### config.mk
export PLATFORM = asap7
export DESIGN_NAME = leaf_stream2packet
export DESIGN_NICKNAME = d
export VERILOG_FILES = /design/src/rtl/leaf_pkg.sv /design/src/rtl/rr_arbiter.sv /design/src/rtl/leaf_stream2packet.sv
export SDC_FILE = /design/constraint.sdc
export NUM_CORES = 1
export LEC_CHECK = 0
export ABC_AREA = 1
export BUFFER_PORTS_ARGS = -buffer_cell BUFx3_ASAP7_75t_R
export CORE_MARGIN = 2
export CORE_UTILIZATION = 35
export CORNER = TC
export DETAILED_ROUTE_END_ITERATION = 8
export PLACE_DENSITY = 0.65
export SKIP_CTS_REPAIR_TIMING = 1
export SLEW_MARGIN = 20
export SYNTH_ARGS = -nofsm -noshare
export SYNTH_HDL_FRONTEND = slang
export SYNTH_HIERARCHICAL = 1
export SYNTH_MINIMUM_KEEP_SIZE = 0
export SYNTH_SLANG_ARGS = --single-unit
export TNS_END_PERCENT = 5
### constraint.sdc
# times in ps, capacitances in fF
create_clock -name clk -period 410 [get_ports clk]
set_clock_uncertainty 15 [all_clocks]
set_input_delay 61.5 -clock clk [delete_from_list [all_inputs] [get_ports clk]]
set_output_delay 61.5 -clock clk [all_outputs]
set_load 0.5 [all_outputs]
### src/rtl/leaf_pkg.sv
// leaf_pkg: packet field layout and remote buffer depth shared by the leaf interface
package leaf_pkg;
  localparam int LEAF_LSB = 43;
  localparam int PORT_LSB = 39;
  localparam int ADDR_LSB = 32;
  localparam int BUF_DEPTH = 128;
  typedef struct packed {
    logic valid;
    logic [4:0] leaf;
    logic [3:0] port;
    logic [6:0] addr;
    logic [31:0] payload;
  } packet_t;
endpackage

### src/rtl/rr_arbiter.sv
// rr_arbiter: round-robin one-hot grant; pointer moves past the winner when advance is set
module rr_arbiter #(
  parameter int NUM_REQ = 3
) (
  input  logic               clk,
  input  logic               reset,
  input  logic [NUM_REQ-1:0] req,
  input  logic               advance,
  output logic [NUM_REQ-1:0] grant
);
  localparam int PW = NUM_REQ > 1 ? $clog2(NUM_REQ) : 1;
  logic [PW-1:0] ptr, gidx;
  always_comb begin
    grant = '0;
    gidx = ptr;
    for (int k = NUM_REQ - 1; k >= 0; k--) begin
      if (req[(int'(ptr) + k) % NUM_REQ]) begin
        grant = '0;
        grant[(int'(ptr) + k) % NUM_REQ] = 1'b1;
        gidx = PW'((int'(ptr) + k) % NUM_REQ);
      end
    end
  end
  always_ff @(posedge clk) begin
    if (reset) ptr <= '0;
    else if (advance) ptr <= (gidx == PW'(NUM_REQ - 1)) ? '0 : gidx + 1'b1;
  end
endmodule

### src/rtl/leaf_stream2packet.sv
// leaf_stream2packet: arbitrates user streams into BFT packets with per-stream credits
// Credit counters are built only when LEAF_TX_CREDIT_EN is defined.
module leaf_stream2packet
  import leaf_pkg::*;
#(
  parameter int PACKET_BITS = 49,
  parameter int PAYLOAD_BITS = 32,
  parameter int NUM_LEAF_BITS = 5,
  parameter int NUM_PORT_BITS = 4,
  parameter int NUM_ADDR_BITS = 7,
  parameter int NUM_OUT_PORTS = 3,
  parameter int NUM_BRAM_ADDR_BITS = 7,
  parameter int FREESPACE_UPDATE_SIZE = 64
) (
  input  logic                                  clk,
  input  logic                                  reset,
  input  logic                                  ap_start,
  input  logic [NUM_OUT_PORTS*PAYLOAD_BITS-1:0] din_leaf_user2interface,
  input  logic [NUM_OUT_PORTS-1:0]              vld_user2interface,
  output logic [NUM_OUT_PORTS-1:0]              ack_interface2user,
  input  logic                                  cfg_wr_en,
  input  logic [NUM_PORT_BITS-1:0]              cfg_stream,
  input  logic [NUM_LEAF_BITS-1:0]              cfg_leaf,
  input  logic [NUM_PORT_BITS-1:0]              cfg_port,
  input  logic                                  credit_vld,
  input  logic [NUM_PORT_BITS-1:0]              credit_stream,
  input  logic                                  resend,
  output logic [PACKET_BITS-1:0]                dout_leaf_interface2bft
);
  logic started;
  logic [NUM_OUT_PORTS-1:0] cfg_valid, cfg_hit, credit_ok, elig, grant;
  logic [NUM_LEAF_BITS-1:0] leaf [NUM_OUT_PORTS];
  logic [NUM_PORT_BITS-1:0] port [NUM_OUT_PORTS];
  logic [NUM_ADDR_BITS-1:0] addr [NUM_OUT_PORTS];
  logic [PACKET_BITS-1:0] pkt;
  always_comb
    for (int i = 0; i < NUM_OUT_PORTS; i++) cfg_hit[i] = cfg_wr_en && cfg_stream == NUM_PORT_BITS'(i);
  assign elig = {NUM_OUT_PORTS{started & ~resend}} & vld_user2interface & cfg_valid & credit_ok;
  assign ack_interface2user = grant;
  rr_arbiter #(.NUM_REQ(NUM_OUT_PORTS)) u_arb (
    .clk(clk),
    .reset(reset),
    .req(elig),
    .advance(|grant),
    .grant(grant)
  );
  always_ff @(posedge clk) begin
    started <= reset ? 1'b0 : started | ap_start;
    for (int i = 0; i < NUM_OUT_PORTS; i++) begin
      if (reset) begin
        cfg_valid[i] <= 1'b0;
        leaf[i] <= '0;
        port[i] <= '0;
        addr[i] <= '0;
      end else if (cfg_hit[i]) begin
        cfg_valid[i] <= 1'b1;
        leaf[i] <= cfg_leaf;
        port[i] <= cfg_port;
        addr[i] <= '0;
      end else if (grant[i]) addr[i] <= addr[i] + 1'b1;
    end
  end
`ifdef LEAF_TX_CREDIT_EN
  localparam int CW = NUM_BRAM_ADDR_BITS + 1;
  logic [CW-1:0] credit [NUM_OUT_PORTS];
  logic [CW:0] credit_sum [NUM_OUT_PORTS];
  always_comb begin
    for (int i = 0; i < NUM_OUT_PORTS; i++) begin
      credit_ok[i] = credit[i] != '0;
      credit_sum[i] = (CW+1)'(credit[i]) - (CW+1)'(grant[i])
        + ((credit_vld && credit_stream == NUM_PORT_BITS'(i)) ? (CW+1)'(FREESPACE_UPDATE_SIZE) : '0);
    end
  end
  always_ff @(posedge clk) begin
    for (int i = 0; i < NUM_OUT_PORTS; i++) begin
      if (reset || cfg_hit[i]) credit[i] <= CW'(BUF_DEPTH);
      else credit[i] <= (credit_sum[i] > (CW+1)'(BUF_DEPTH)) ? CW'(BUF_DEPTH) : credit_sum[i][CW-1:0];
    end
  end
`else
  logic unused_credit;
  assign credit_ok = '1;
  assign unused_credit = ^{credit_vld, credit_stream} ^ (FREESPACE_UPDATE_SIZE != 0) ^ (NUM_BRAM_ADDR_BITS != 0);
`endif
  always_comb begin
    pkt = '0;
    for (int i = 0; i < NUM_OUT_PORTS; i++) begin
      if (grant[i]) begin
        pkt[PACKET_BITS-1] = 1'b1;
        pkt[LEAF_LSB +: NUM_LEAF_BITS] = leaf[i];
        pkt[PORT_LSB +: NUM_PORT_BITS] = port[i];
        pkt[ADDR_LSB +: NUM_ADDR_BITS] = addr[i];
        pkt[0 +: PAYLOAD_BITS] = din_leaf_user2interface[i*PAYLOAD_BITS +: PAYLOAD_BITS];
      end
    end
  end
  always_ff @(posedge clk) begin
    if (reset) dout_leaf_interface2bft <= '0;
    else if (!resend) dout_leaf_interface2bft <= pkt;
  end
endmodule

Word level (Yosys, flattened, before mapping)
Memory sizes are Yosys's and may differ from the RTL's.
Index checks and enable logic that the tools add are counted.
{"block": "totals", "ff_bits": 55, "mem_bits_rw": 48, "input_bits": 122, "memories": 3}
{"name": "addr", "words": 3, "width": 7, "rd": 3, "rd_ports_with_merged_regs": 0, "wr": 3, "line_no": "leaf_stream2packet.sv:34", "text": "logic [NUM_ADDR_BITS-1:0] addr [NUM_OUT_PORTS];"}
{"name": "leaf", "words": 3, "width": 5, "rd": 3, "rd_ports_with_merged_regs": 0, "wr": 3, "line_no": "leaf_stream2packet.sv:32", "text": "logic [NUM_LEAF_BITS-1:0] leaf [NUM_OUT_PORTS];"}
{"name": "port", "words": 3, "width": 4, "rd": 3, "rd_ports_with_merged_regs": 0, "wr": 3, "line_no": "leaf_stream2packet.sv:33", "text": "logic [NUM_PORT_BITS-1:0] port [NUM_OUT_PORTS];"}
{"block": "classes", "addsub": 6, "div_mod_pow": 3, "n_lt_le_gt_ge": 6, "n_eq_ne": 3, "mux": 60, "bitwise_logic": 17, "n_reduce_logical": 8}
{"operator": "49-bit two-way mux", "n": 3}
{"operator": "32-bit by 1-bit greater-or-equal comparator with 1-bit output, second input constant", "n": 3}
{"operator": "32-bit by 4-bit < comparator with 1-bit output, second input constant", "n": 3}
{"operator": "32-bit by 3-bit modulo with 32-bit output, second input constant", "n": 2}
{"operator": "7-bit two-way mux", "n": 6}
{"operator": "3-bit by 3-bit modulo with 32-bit output, second input constant", "n": 1}
{"operator": "1-bit two-way mux", "n": 32}
{"operator": "7-bit by 1-bit adder with 7-bit output, second input constant", "n": 3}
{"operator": "5-bit two-way mux", "n": 3}
{"operator": "1-bit bitwise OR", "n": 13}
{"operator": "4-bit two-way mux", "n": 3}
{"operator": "3-bit two-way mux", "n": 3}
{"operator": "2-bit two-way mux", "n": 4}
{"operator": "3-bit bitwise AND", "n": 2}
{"operator": "1-bit binary-select mux with 2-bit select", "n": 3}
{"operator": "1-bit demux with 2-bit select", "n": 3}
{"operator": "1-bit logical AND", "n": 6}
{"operator": "4-bit by 1-bit equality test with 1-bit output, second input constant", "n": 1}
{"operator": "4-bit by 2-bit equality test with 1-bit output, second input constant", "n": 1}
{"operator": "4-bit logical NOT", "n": 1}
{"operator": "2-bit by 1-bit adder with 3-bit output, second input constant", "n": 1}
{"operator": "2-bit by 2-bit adder with 3-bit output, second input constant", "n": 1}
{"operator": "3-bit OR reduction", "n": 1}
{"operator": "2-bit by 1-bit adder with 2-bit output, second input constant", "n": 1}
{"operator": "3 further kinds", "n": 3}

Longest topological paths before layout
Gate-level depths: netlist of the first run.
{"block": "logic_depth", "depth_word": 15, "depth_mapped": 15, "mapped_depth_nobuf": 13}

Cells and area by module
The synthesis of the first run kept the hierarchy.
{"mod": "leaf_stream2packet", "instances": 1, "cells_per_inst": 675, "area_per_inst_um2": 81.181, "seq_area_each_um2": 29.452}
{"mod": "rr_arbiter", "instances": 1, "cells_per_inst": 52, "area_per_inst_um2": 5.701, "seq_area_each_um2": 0.583}

Worst setup path before layout of the first run
Ideal clock, no wire load.
{"block": "synth_path", "kind": "input to register", "start": "input port resend", "end": "register u_arb.ptr[0]", "arrival_time_ps": 409.4, "t_required_ps": 374.4, "setup_slack_ps": -35.0, "cell_stages": 15, "path_cell_list": "BUFx2 NOR2x1 AND3x1 NAND3x1 OAI21x1 NOR2x2 AOI21x1 INVx1 BUFx3 OR3x1 INVx1 AO21x1 AOI21x1 NAND3x1 AOI21x1"}
{"block": "synth_via", "word_cells_on_any_way": 23, "cone_classes": "add/sub (1); eq/ne (1); mux (16); bitwise (4); reduce/logical (1)"}
{"item": "start: declaration", "line_no": "leaf_stream2packet.sv:27", "text": "input logic resend,"}
{"item": "1-bit NOT (*)", "line_no": "leaf_stream2packet.sv:38", "text": "assign elig = {NUM_OUT_PORTS{started & ~resend}} & vld_user2interface & cfg_valid & credit_ok;"}
{"item": "1-bit bitwise AND (*)", "line_no": "leaf_stream2packet.sv:38"}
{"item": "3-bit bitwise AND (*) (2 in series)", "line_no": "leaf_stream2packet.sv:38"}
{"item": "net elig[1]", "line_no": "leaf_stream2packet.sv:31", "text": "logic [NUM_OUT_PORTS-1:0] cfg_valid, cfg_hit, credit_ok, elig, grant;"}
{"item": "1-bit binary-select mux with 2-bit select", "line_no": "rr_arbiter.sv:17", "text": "if (req[(int'(ptr) + k) % NUM_REQ]) begin"}
{"item": "1-bit two-way mux (implied by the code) (2 in series)", "line_no": "rr_arbiter.sv:17"}
{"item": "3-bit two-way mux (2 in series)", "line_no": "rr_arbiter.sv:17"}
{"item": "3-bit two-way mux (*)", "line_no": "rr_arbiter.sv:17"}
{"item": "net ack_interface2user[1]", "line_no": "leaf_stream2packet.sv:20", "text": "output logic [NUM_OUT_PORTS-1:0] ack_interface2user,"}
{"item": "3-bit OR reduction (*)", "line_no": "leaf_stream2packet.sv:44", "text": ".advance(|grant),"}
{"item": "end signal: assignment", "line_no": "rr_arbiter.sv:26", "text": "else if (advance) ptr <= (gidx == PW'(NUM_REQ - 1)) ? '0 : gidx + 1'b1;"}
{"item": "end: declaration", "line_no": "rr_arbiter.sv:12", "text": "logic [PW-1:0] ptr, gidx;"}
Mark *: on every way through the listed nets, which the timed path passes. The rest lies on a longest branch. The select of a mux whose other input is x is not followed.
A chain may end at the register's enable or synchronous reset.

Final worst setup path of the first run
{"block": "layout_path", "start": "register started", "end": "output port ack_interface2user[2]"}
{"block": "layout_via", "elab_chain_len": 9, "word_cells_on_any_way": 15, "cone_classes": "mux (12); bitwise (3)"}
{"item": "start: declaration", "line_no": "leaf_stream2packet.sv:30", "text": "logic started;"}
{"item": "start signal: assignment", "line_no": "leaf_stream2packet.sv:48", "text": "started <= reset ? 1'b0 : started | ap_start;"}
{"item": "1-bit bitwise AND (*)", "line_no": "leaf_stream2packet.sv:38"}
{"item": "3-bit bitwise AND (*) (2 in series)", "line_no": "leaf_stream2packet.sv:38"}
{"item": "net elig[0]", "line_no": "leaf_stream2packet.sv:31"}
{"item": "1-bit binary-select mux with 2-bit select", "line_no": "rr_arbiter.sv:17"}
{"item": "1-bit two-way mux (implied by the code) (2 in series)", "line_no": "rr_arbiter.sv:17"}
{"item": "3-bit two-way mux (2 in series)", "line_no": "rr_arbiter.sv:17"}
{"item": "3-bit two-way mux (*)", "line_no": "rr_arbiter.sv:17"}
{"item": "end: declaration", "line_no": "leaf_stream2packet.sv:20"}
Marks and branches as above.

==> reports/metrics.yaml, run 1 <==
cpMaxStageDelayCell: "DFFHQNx1"
switching_power_mw: 0.161
yosys_warnings: 33
num_vias: 6732
m3_length_um: 921
register_area_um2: 30.0
ys_seq_elements: 103
grt_pass1_wl_um: 3140
hold_viol_final: 0
min_path_cells: 3
slowest_delay_ps: 67
gp_congestion: 0.540
setup-violations-final: 2
clkLatencyLatePin_ps: 69
drt_wl_total_um: 2190
cts_tree: "done"
syn_area_um2: 86.9
crit_type: "reg2out"
synth_cell_types: 30
r2r-end: "u_arb/ptr[1]$_SDFFE_PP0P_"
tightest_slew_ps: 150
fillers: 1213
clkTransAtPathRegs_ps: 32
relSlewSlack: 0.532
cts_root_buf: "BUFx4"
utilization: 0.458
ant_nets: 0
power_density_nw_per_um2: 5290
p_int_mw: 0.423
die_y_um: 19.8
maxCapViolations: 0
critPathCaptureType: "primary output"
dp_hpwl_um: 1590
track_usage: 0.0629
whs_ps: 4.26
multi_input_area_um2: 46.8
preCtsSetupSlack_ps: 0.997
wl_per_cell_um: 2.08
power_frac_clock: 0.301
start_util: 0.360
timing.final.crit_share: 1.02
synthesis.nets: 849
core_um2: 241
die_w_um: 19.8
reg2reg_depth: 14
syn_to_final_growth_pct: 26.9
fp-row-count: 57
overflow: 0
setup_ws_ps: -8.79
syn_area_per_cell_um2: 0.120
peakVddDrop_uv: 2050
cts.path.max_buffers: 2
dieArea_um2: 390
worstPathRequired_ps: 334
worst-path-buf-inv: 2
drtIter0Drc: 91
io_pins: 174
min_path_type: "in2reg"
power_frac_seq: 0.525
diodes: 0
switching_share: 0.275
htreeDepth: 3
fmax_ghz: 2.39
grt_pass1_vias: 5731
dr_wl_m4_um: 242
drcViolationCount: 0
port_buffers: 168
rsz0062_at_grt: "true"
regToRegSetupSlack_ps: 9
critPathTopFamily: "simple AND/OR/NAND/NOR gates"
grt_max_degree: 66
p_comb_frac: 0.174
first_pass_iters: 4
start_kind: "register"
cts-buffers-inserted: 9
rr_startpoint: "started$_SDFF_PP0_"
critical_path.max_fanout: 4
holdCritStartpoint: "reset"
slew_viol_final: 0
min_to: "u_arb/ptr[1]$_SDFFE_PP0P_"
violations: "setup timing"
cts_num_sinks: 103
min_period_ps: 419
arrival_ps: 342
drive_gt1_frac: 0.390
viasPerCell: 6.40
syn_inst: 727
ys_seq_area_frac: 0.346
drt-m2-wl_um: 926
leakage_nw: 109
status: "complete, but fails checks"
path_cells: "NOR2x2, AND3x4, NAND3x2, OAI21x1, OR3x1, NAND2x1, AO21x2, BUFx24, BUFx6f"
fin_nets: 1055
[layer usage]
layer  up-vias  share of wire  GRT usage
M3         355           0.42      0.107
M6           0              0          0
M5           4          0.045     0.0190
M2        3559           0.42      0.156
M1        2738              -          -
M4          76           0.11     0.0293
M7           -              0          0
[worst max-delay path by stage]
| stage | from | to | slack [ps] | cells past startpoint |
|---|---|---|---|---|
| 2_1_floorplan | resend | u_arb/ptr[0]$_SDFFE_PP0P_ | 3 | 15 |
| 5_1_grt | started$_SDFF_PP0_ | ack_interface2user[2] | -25 | 9 |
| 4_1_cts | started$_SDFF_PP0_ | ack_interface2user[2] | -44 | 9 |
| 3_5_place_dp | resend | dout_leaf_interface2bft[29]$_SDFFE_PP0N_ | 1 | 14 |
| 6_report | started$_SDFF_PP0_ | ack_interface2user[2] | -9 | 9 |
| 3_3_place_gp | resend | dout_leaf_interface2bft[29]$_SDFFE_PP0N_ | 4 | 14 |
[worst register-to-register path: stages, from the launching register on]
cell,delay [ps]
DFFHQNx1,67
NOR2x2,20
AND3x4,35
NAND3x2,21
OAI21x1,17
OR3x1,33
NAND2x1,12
AO21x2,28
BUFx3,32
OR3x1,25
INVx1,13
AO21x1,25
AOI21x1,21
NAND2x1,14
AOI21x1,12
[final cells by class]
class | count | area share
clock inverter | 5 | 0.00912
clock buffer | 11 | 0.0112
timing repair buffer | 235 | 0.194
sequential | 103 | 0.272
inverter | 143 | 0.0584
tap | 114 | 0.0301
multi-input combinational | 441 | 0.424
[placed cells by master, fill, tap and decap left out, types with 17 or more instances in the layout]
cell type	instances
AND3x1	17
AO21x1	43
AOI21x1	78
BUFx2	43
BUFx3	180
DFFHQNx1	103
INVx1	133
NAND2x1	112
NOR2x1	21
OA21x2	79
OAI22x1	28
[sequential cells by signal (all words and copies together), names as in the netlist]
signal	count
port	12
addr	21
u_arb/ptr	2
dout_leaf_interface2bft	49
started	1
cfg_valid	3
leaf	15
[power by group through the flow]
stage	combinational, mW	sequential, mW	clock [mW]
3_5_place_dp	0.0945	0.320	0
6_report	0.102	0.306	0.176
4_1_cts	0.0949	0.307	0.180
3_3_place_gp	0.0943	0.320	0
2_1_floorplan	0.0509	0.319	0
5_1_grt	0.107	0.307	0.189
[metrics by stage]
stage	instances	TNS, ps	power (mW)	area, um2
3_3_place_gp	987	0	0.414	103
4_1_cts	1003	-53.2	0.581	106
6_report	1052	-14.1	0.584	110
5_1_grt	1052	-81.7	0.603	110
3_5_place_dp	987	0	0.414	103
2_1_floorplan	727	0	0.370	87.2
[synthesized netlist by cell type]
cell type | count | area (um2)
INVx1 | 135 | 5.90
NAND2x1 | 112 | 9.80
DFFHQNx1 | 103 | 30.0
OA21x2 | 79 | 8.06
AOI21x1 | 78 | 9.10
AO21x1 | 44 | 3.85
OAI22x1 | 28 | 4.08
NOR2x1 | 22 | 1.92
AND3x1 | 20 | 1.75
BUFx2 | 19 | 1.39
AOI22x1 | 11 | 1.60
BUFx3 | 11 | 0.962
NAND3x1 | 9 | 1.44
OAI21x1 | 9 | 1.05
AND2x2 | 7 | 0.612
INVx2 | 7 | 0.408
BUFx6f | 5 | 0.729
NAND2x2 | 5 | 0.729
BUFx12f | 4 | 1.05
OR3x1 | 4 | 0.350
NOR2x2 | 3 | 0.437
NOR3x1 | 3 | 0.481
OR2x2 | 2 | 0.175
AND3x4 | 1 | 0.204
AO21x2 | 1 | 0.102
AO22x1 | 1 | 0.131
BUFx4f | 1 | 0.117
INVx3 | 1 | 0.0729
XNOR2x2 | 1 | 0.160
XOR2x1 | 1 | 0.175
[kinds of logic (layout without fill, tap and decap cells)]
| group | count (synthesis) | after routing | share of synthesized area |
|---|---|---|---|
| buffers and inverters | 183 | 394 | 0.122 |
| xor gates and xnor gates | 2 | 2 | 0.00386 |
| and+or+nand+nor | 188 | 188 | 0.206 |
| DFF | 103 | 103 | 0.346 |
| AOI/OAI and AO/OA | 251 | 251 | 0.322 |
Power figures use the tool's default switching activity.
==> inputs of run 2 (changes only) <==
--- a/config.mk
+++ b/config.mk
@@ -12,6 +12,7 @@
 export CORNER = TC
 export DETAILED_ROUTE_END_ITERATION = 8
 export PLACE_DENSITY = 0.65
+export REMOVE_ABC_BUFFERS = 1
 export SKIP_CTS_REPAIR_TIMING = 1
 export SLEW_MARGIN = 20
 export SYNTH_ARGS = -nofsm -noshare
==> reports/metrics.yaml, run 2 (synthesized netlist as in run 1, its figures left out) <==
globalRoutem3Util: 0.108  # was 0.107
cts-buffers-inserted: 9  # unchanged
power_density_nw_per_um2: 5350  # was 5290 nW/um2
start_util: 0.360  # unchanged
mostFrequentLayoutCells: "BUFx3 (194), INVx1 (132), NAND2x1 (112), DFFHQNx1 (102), OA21x2 (79)"  # was BUFx3 (180), INVx1 (133), NAND2x1 (112), DFFHQNx1 (103), OA21x2 (79)
fmax_ghz: 2.37  # was 2.39 GHz
dr_wl_m4_um: 239  # was 242 um
diodes: 0  # unchanged
m4_usage: 0.0276  # was 0.0293
drive_gt1_frac: 0.401  # was 0.390
ant_nets: 0  # unchanged
dieArea_um2: 390  # unchanged
fin_total_pwr_mw: 0.594  # was 0.584 mW
overflow: 0  # unchanged
arrival_ps: 345  # was 342 ps
min_path_type: "in2reg"  # unchanged
hold_viol_final: 0  # unchanged
cts_num_sinks: 103  # unchanged
die_y_um: 19.8  # unchanged
dp_cells: 998  # was 987
critical_path.max_fanout: 6  # was 4
critPathCaptureType: "primary output"  # unchanged
relSlewSlack: 0.543  # was 0.532
min_period_ps: 422  # was 419 ps
die_w_um: 19.8  # unchanged
io_pins: 174  # unchanged
reg2reg_depth: 14  # unchanged
num_vias: 6697  # was 6,732
cts_root_buf: "BUFx4"  # unchanged
maxCapViolations: 0  # unchanged
status: "complete, but fails checks"  # unchanged
timing.final.crit_share: 1.03  # was 1.02
reg_top3: "dout_leaf_interface2bft: 49 flops, addr: 21 flops, leaf: 15 flops"  # unchanged
grt_pass1_vias: 5919  # was 5,731
leakage_nw: 110  # was 109 nW
drt-m2-wl_um: 959  # was 926 um
core_um2: 241  # unchanged
grt_pass1_wl_um: 3190  # was 3140 um
drt_wl_total_um: 2170  # was 2190 um
violations: "setup timing"  # unchanged
start_kind: "register"  # unchanged
fp-row-count: 57  # unchanged
fin_cells: 1069  # was 1,052
drcViolationCount: 0  # unchanged
first_pass_iters: 3  # was 4
track_usage: 0.0639  # was 0.0629
final_common_cell: "BUFx3"  # unchanged
cts_tree: "done"  # unchanged
viasPerCell: 6.26  # was 6.40
tightest_slew_ps: 146  # was 150 ps
min_path_cells: 3  # unchanged
grt_max_degree: 34  # was 66
largest-register: "dout_leaf_interface2bft"  # unchanged
gp_congestion: 0.542  # was 0.540
setup_tns_ps: -28.0  # was -14.1 ps
peakVddDrop_uv: 2150  # was 2050 uV
dp_hpwl_um: 1640  # was 1590 um
rsz0062_at_grt: "true"  # unchanged
syn_to_final_growth_pct: 27.9  # was 26.9%
use_m2: 0.160  # was 0.156
largest_reg_flops: 49  # unchanged
cts.path.max_buffers: 2  # unchanged
wl_per_cell_um: 2.03  # was 2.08 um
setup_ws_ps: -11.8  # was -8.79 ps
worstPathRequired_ps: 334  # about the same
clkLatencyLatePin_ps: 70  # was 69 ps
drtIter0Drc: 88  # was 91
port_buffers: 168  # unchanged
crit_type: "reg2out"  # unchanged
final_area_um2: 111  # was 110 um2
slew_viol_final: 0  # unchanged
m3_length_um: 885  # was 921 um
busiest_layer: "M2"  # unchanged
fin_nets: 1073  # was 1,055
clkTransAtPathRegs_ps: 32  # about the same
setup-violations-final: 3  # was 2
htreeDepth: 3  # unchanged
place_area_um2: 104  # was 103 um2
## run 2: cell count changes in the layout (fill, tap and decap cells not counted), sizes merged
| cell | before | now |
|---|---|---|
| BUF | 246 | 263 |
| CKINVDC | 2 | 1 |
| INV | 146 | 147 |
## run 2: critical path: stages, from the launching register on
cell and delay, ps:
DFFHQNx1 61, NOR2x1 23, AND3x4 37, NAND3x2 19, OAI21x1 17, OR3x1 33, NAND2x1 12, AO21x2 31
BUFx6f 24, BUFx6f 16
## run 2: final cells by class
class / instances / area (um2)
fillers: 1273 / 130
multi-input cells: 441 / 46.6
flip-flops and latches: 103 / 30.0
repair buffers: 253 / 22.5
inverters: 143 / 6.43
well taps: 114 / 3.32
clock buffers: 10 / 1.36
clock inverters: 5 / 0.802
## run 2: power by group
part	internal (mW)	switching (mW)	leakage (nW)	total [mW]
registers	0.304	0.00282	22.9	0.306
clock network	0.0734	0.112	2.56	0.186
logic	0.0558	0.0460	85.0	0.102
## run 2: layer usage
| layer | vias up | share of wire |
|---|---|---|
| M7 | - | 0 |
| M6 | 0 | 0 |
| M5 | 0 | 0.040 |
| M4 | 69 | 0.11 |
| M3 | 317 | 0.41 |
| M2 | 3538 | 0.44 |
| M1 | 2773 | - |
## run 2: worst paths after layout
kind	startpoint	endpoint	slack, ps
setup / recovery	started$_SDFF_PP0_	ack_interface2user[2]	-12
hold / removal	reset	u_arb/ptr[0]$_SDFFE_PP0P_	3
setup reg to reg	started$_SDFF_PP0_	dout_leaf_interface2bft[14]$_SDFFE_PP0N_	14
hold reg to reg	leaf[1][3]$_SDFFCE_PN0P_	leaf[1][3]$_SDFFCE_PN0P_	37
## run 2: stage by stage
step | utilization | setup WS, ps | hold WS [ps]
3_3_place_gp | 0.431 | 1.01 | 37.6
3_5_place_dp | 0.431 | 0.764 | 37.6
5_1_grt | 0.461 | -27.4 | 0.399
6_report | 0.461 | -11.8 | 2.88
2_1_floorplan | - | -369 | 36.0
4_1_cts | 0.440 | -36.4 | -13.6
==> inputs of run 3 (changes only) <==
--- a/config.mk
+++ b/config.mk
@@ -7,11 +7,14 @@
 export LEC_CHECK = 0
 export ABC_AREA = 1
 export BUFFER_PORTS_ARGS = -buffer_cell BUFx3_ASAP7_75t_R
+export CELL_PAD_IN_SITES_DETAIL_PLACEMENT = 2
+export CELL_PAD_IN_SITES_GLOBAL_PLACEMENT = 2
 export CORE_MARGIN = 2
-export CORE_UTILIZATION = 35
+export CORE_UTILIZATION = 30
 export CORNER = TC
+export CTS_CLUSTER_DIAMETER = 10
 export DETAILED_ROUTE_END_ITERATION = 8
-export PLACE_DENSITY = 0.65
+export PLACE_DENSITY = 0.83
 export REMOVE_ABC_BUFFERS = 1
 export SKIP_CTS_REPAIR_TIMING = 1
 export SLEW_MARGIN = 20
==> reports/metrics.yaml, run 3 (synthesized netlist as in run 1, its figures left out) <==
status: "complete, but fails checks"  # unchanged
violations: "setup timing"  # unchanged
startpoint: "started$_SDFF_PP0_"  # unchanged
syn_to_final_growth_pct: 27.9  # about the same
cts.path.max_buffers: 2  # unchanged
cts_num_sinks: 103  # unchanged
viasPerCell: 6.34  # was 6.26
overflow: 0  # unchanged
dp_cells: 1011  # was 998
maxCapViolations: 0  # unchanged
critical_path.max_fanout: 30  # was 6
power_density_nw_per_um2: 5270  # was 5350 nW/um2
arrival_ps: 346  # was 345 ps
setup_ws_ps: -12.7  # was -11.8 ps
dieArea_um2: 442  # was 390 um2
fin_nets: 1073  # unchanged
worst-path-buf-inv: 3  # was 2
reg_top3: "dout_leaf_interface2bft: 49 flops, addr: 21 flops, leaf: 15 flops"  # unchanged
cpMaxStageDelayCell: "DFFHQNx1"  # unchanged
setup-violations-final: 3  # unchanged
critPathCaptureType: "primary output"  # unchanged
grt_pass1_wl_um: 3610  # was 3190 um
slowest_delay_ps: 61  # about the same
wl_per_cell_um: 2.33  # was 2.03 um
largest_reg_flops: 49  # unchanged
cts-buffers-inserted: 9  # unchanged
leakage_nw: 111  # was 110 nW
fp-row-count: 62  # was 57
die_w_um: 21.0  # was 19.8 um
setup_tns_ps: -36.2  # was -28.0 ps
peakVddDrop_uv: 1450  # was 2150 uV
io_pins: 174  # unchanged
tightest_slew_ps: 154  # was 146 ps
ant_nets: 0  # unchanged
fmax_ghz: 2.37  # about the same
die_y_um: 21.0  # was 19.8 um
fin_cells: 1079  # was 1,069
drive_gt1_frac: 0.402  # was 0.401
path_cells: "NOR2x1, AND3x2, NAND3x1, OAI21x1, NOR2x2, AOI21x1, INVx3, BUFx12f, BUFx3"  # was NOR2x1, AND3x4, NAND3x2, OAI21x1, OR3x1, NAND2x1, AO21x2, BUFx6f, BUFx6f
grt_max_degree: 48  # was 34
cts_tree: "done"  # unchanged
dp_hpwl_um: 1890  # was 1640 um
preCtsSetupSlack_ps: -8.75  # was 0.764 ps
crit_type: "reg2out"  # unchanged
core_um2: 284  # was 241 um2
fin_total_pwr_mw: 0.586  # was 0.594 mW
holdCritStartpoint: "reset"  # unchanged
drtIter0Drc: 49  # was 88
final_common_cell: "BUFx3"  # unchanged
fillers: 1846  # was 1,273
port_buffers: 168  # unchanged
relSlewSlack: 0.520  # was 0.543
start_util: 0.306  # was 0.360
hold_viol_final: 0  # unchanged
htreeDepth: 3  # unchanged
start_kind: "register"  # unchanged
min_path_type: "in2reg"  # unchanged
drcViolationCount: 0  # unchanged
rsz0062_at_grt: "true"  # unchanged
gp_congestion: 0.550  # was 0.542
cts_root_buf: "BUFx4"  # unchanged
diodes: 0  # unchanged
clkLatencyLatePin_ps: 69  # was 70 ps
worstPathRequired_ps: 334  # about the same
clkTransAtPathRegs_ps: 31  # was 32 ps
critPathTopFamily: "simple AND/OR/NAND/NOR gates"  # unchanged
largest-register: "dout_leaf_interface2bft"  # unchanged
first_pass_iters: 3  # unchanged
rr_startpoint: "started$_SDFF_PP0_"  # unchanged
slew_viol_final: 0  # unchanged
grt_pass1_vias: 6589  # was 5,919
track_usage: 0.0650  # was 0.0639
min_period_ps: 423  # was 422 ps
mostFrequentLayoutCells: "BUFx3 (198), INVx1 (132), NAND2x1 (112), DFFHQNx1 (103), OA21x2 (79)"  # was BUFx3 (194), INVx1 (132), NAND2x1 (112), DFFHQNx1 (102), OA21x2 (79)
num_vias: 6837  # was 6,697
drt_wl_total_um: 2510  # was 2170 um
timing.final.crit_share: 1.03  # about the same
[run 3: cell count changes in the layout (fill, tap and decap cells not counted), moves of 2 or more]
| cell | delta |
|---|---|
| BUFx2 | -5 |
| INVx6 | -3 |
| AND3x1 | -2 |
| INVx2 | -2 |
| BUFx3 | +4 |
| AND3x2 | +3 |
| INVx3 | +5 |
[run 3: path summary, 6_finish.rpt]
path              cells after the start  slack [ps]                   endpoint
hold reg to reg                       1          38   port[1][0]$_SDFFCE_PN0P_
hold / removal                        3           4  u_arb/ptr[0]$_SDFFE_PP0P_
setup / recovery                      9         -13      ack_interface2user[1]
setup reg to reg                     14           8   addr[2][5]$_SDFFCE_PN0P_
[run 3: per-layer routing]
metal	vias up	global-route usage	wire length, um
M6	0	0	0
M4	91	0.0271	212
M3	272	0.124	1130
M7	-	0	0
M2	3701	0.148	1070
M5	0	0.0179	104
M1	2773	-	-
[run 3: through the flow]
step	hold WS [ps]	instance area, um2	utilization
6_report	4.12	111	0.392
5_1_grt	0.669	111	0.392
4_1_cts	-13.6	106	0.375
3_5_place_dp	37.9	105	0.369
3_3_place_gp	37.3	105	0.369
2_1_floorplan	36.0	82.6	-
[run 3: power by group]
part	switching (mW)	internal (mW)
registers	0.00293	0.304
logic	0.0465	0.0549
clock network	0.105	0.0731
[run 3: worst register-to-register path, stage delays in order, from the launching register on]
cell and delay [ps]:
DFFHQNx1 61, NOR2x1 25, AND3x2 38, NAND3x1 17
OAI21x1 17, NOR2x2 21, BUFx3 23, AO21x2 33
BUFx3 26, BUFx6f 20, AND3x1 24, NAND2x2 21
INVx2 14, NAND2x1 12, AND3x1 25
[run 3: layout make-up]
class | instances | area (um2) | area share
Tap cell | 124 | 3.62 | 0.0325
Multi-Input combinational cell | 441 | 46.5 | 0.419
Sequential cell | 103 | 30.0 | 0.270
Timing Repair Buffer | 253 | 22.7 | 0.204
Clock buffer | 11 | 1.47 | 0.0132
Clock inverter | 4 | 0.321 | 0.00289
Inverter | 143 | 6.46 | 0.0581
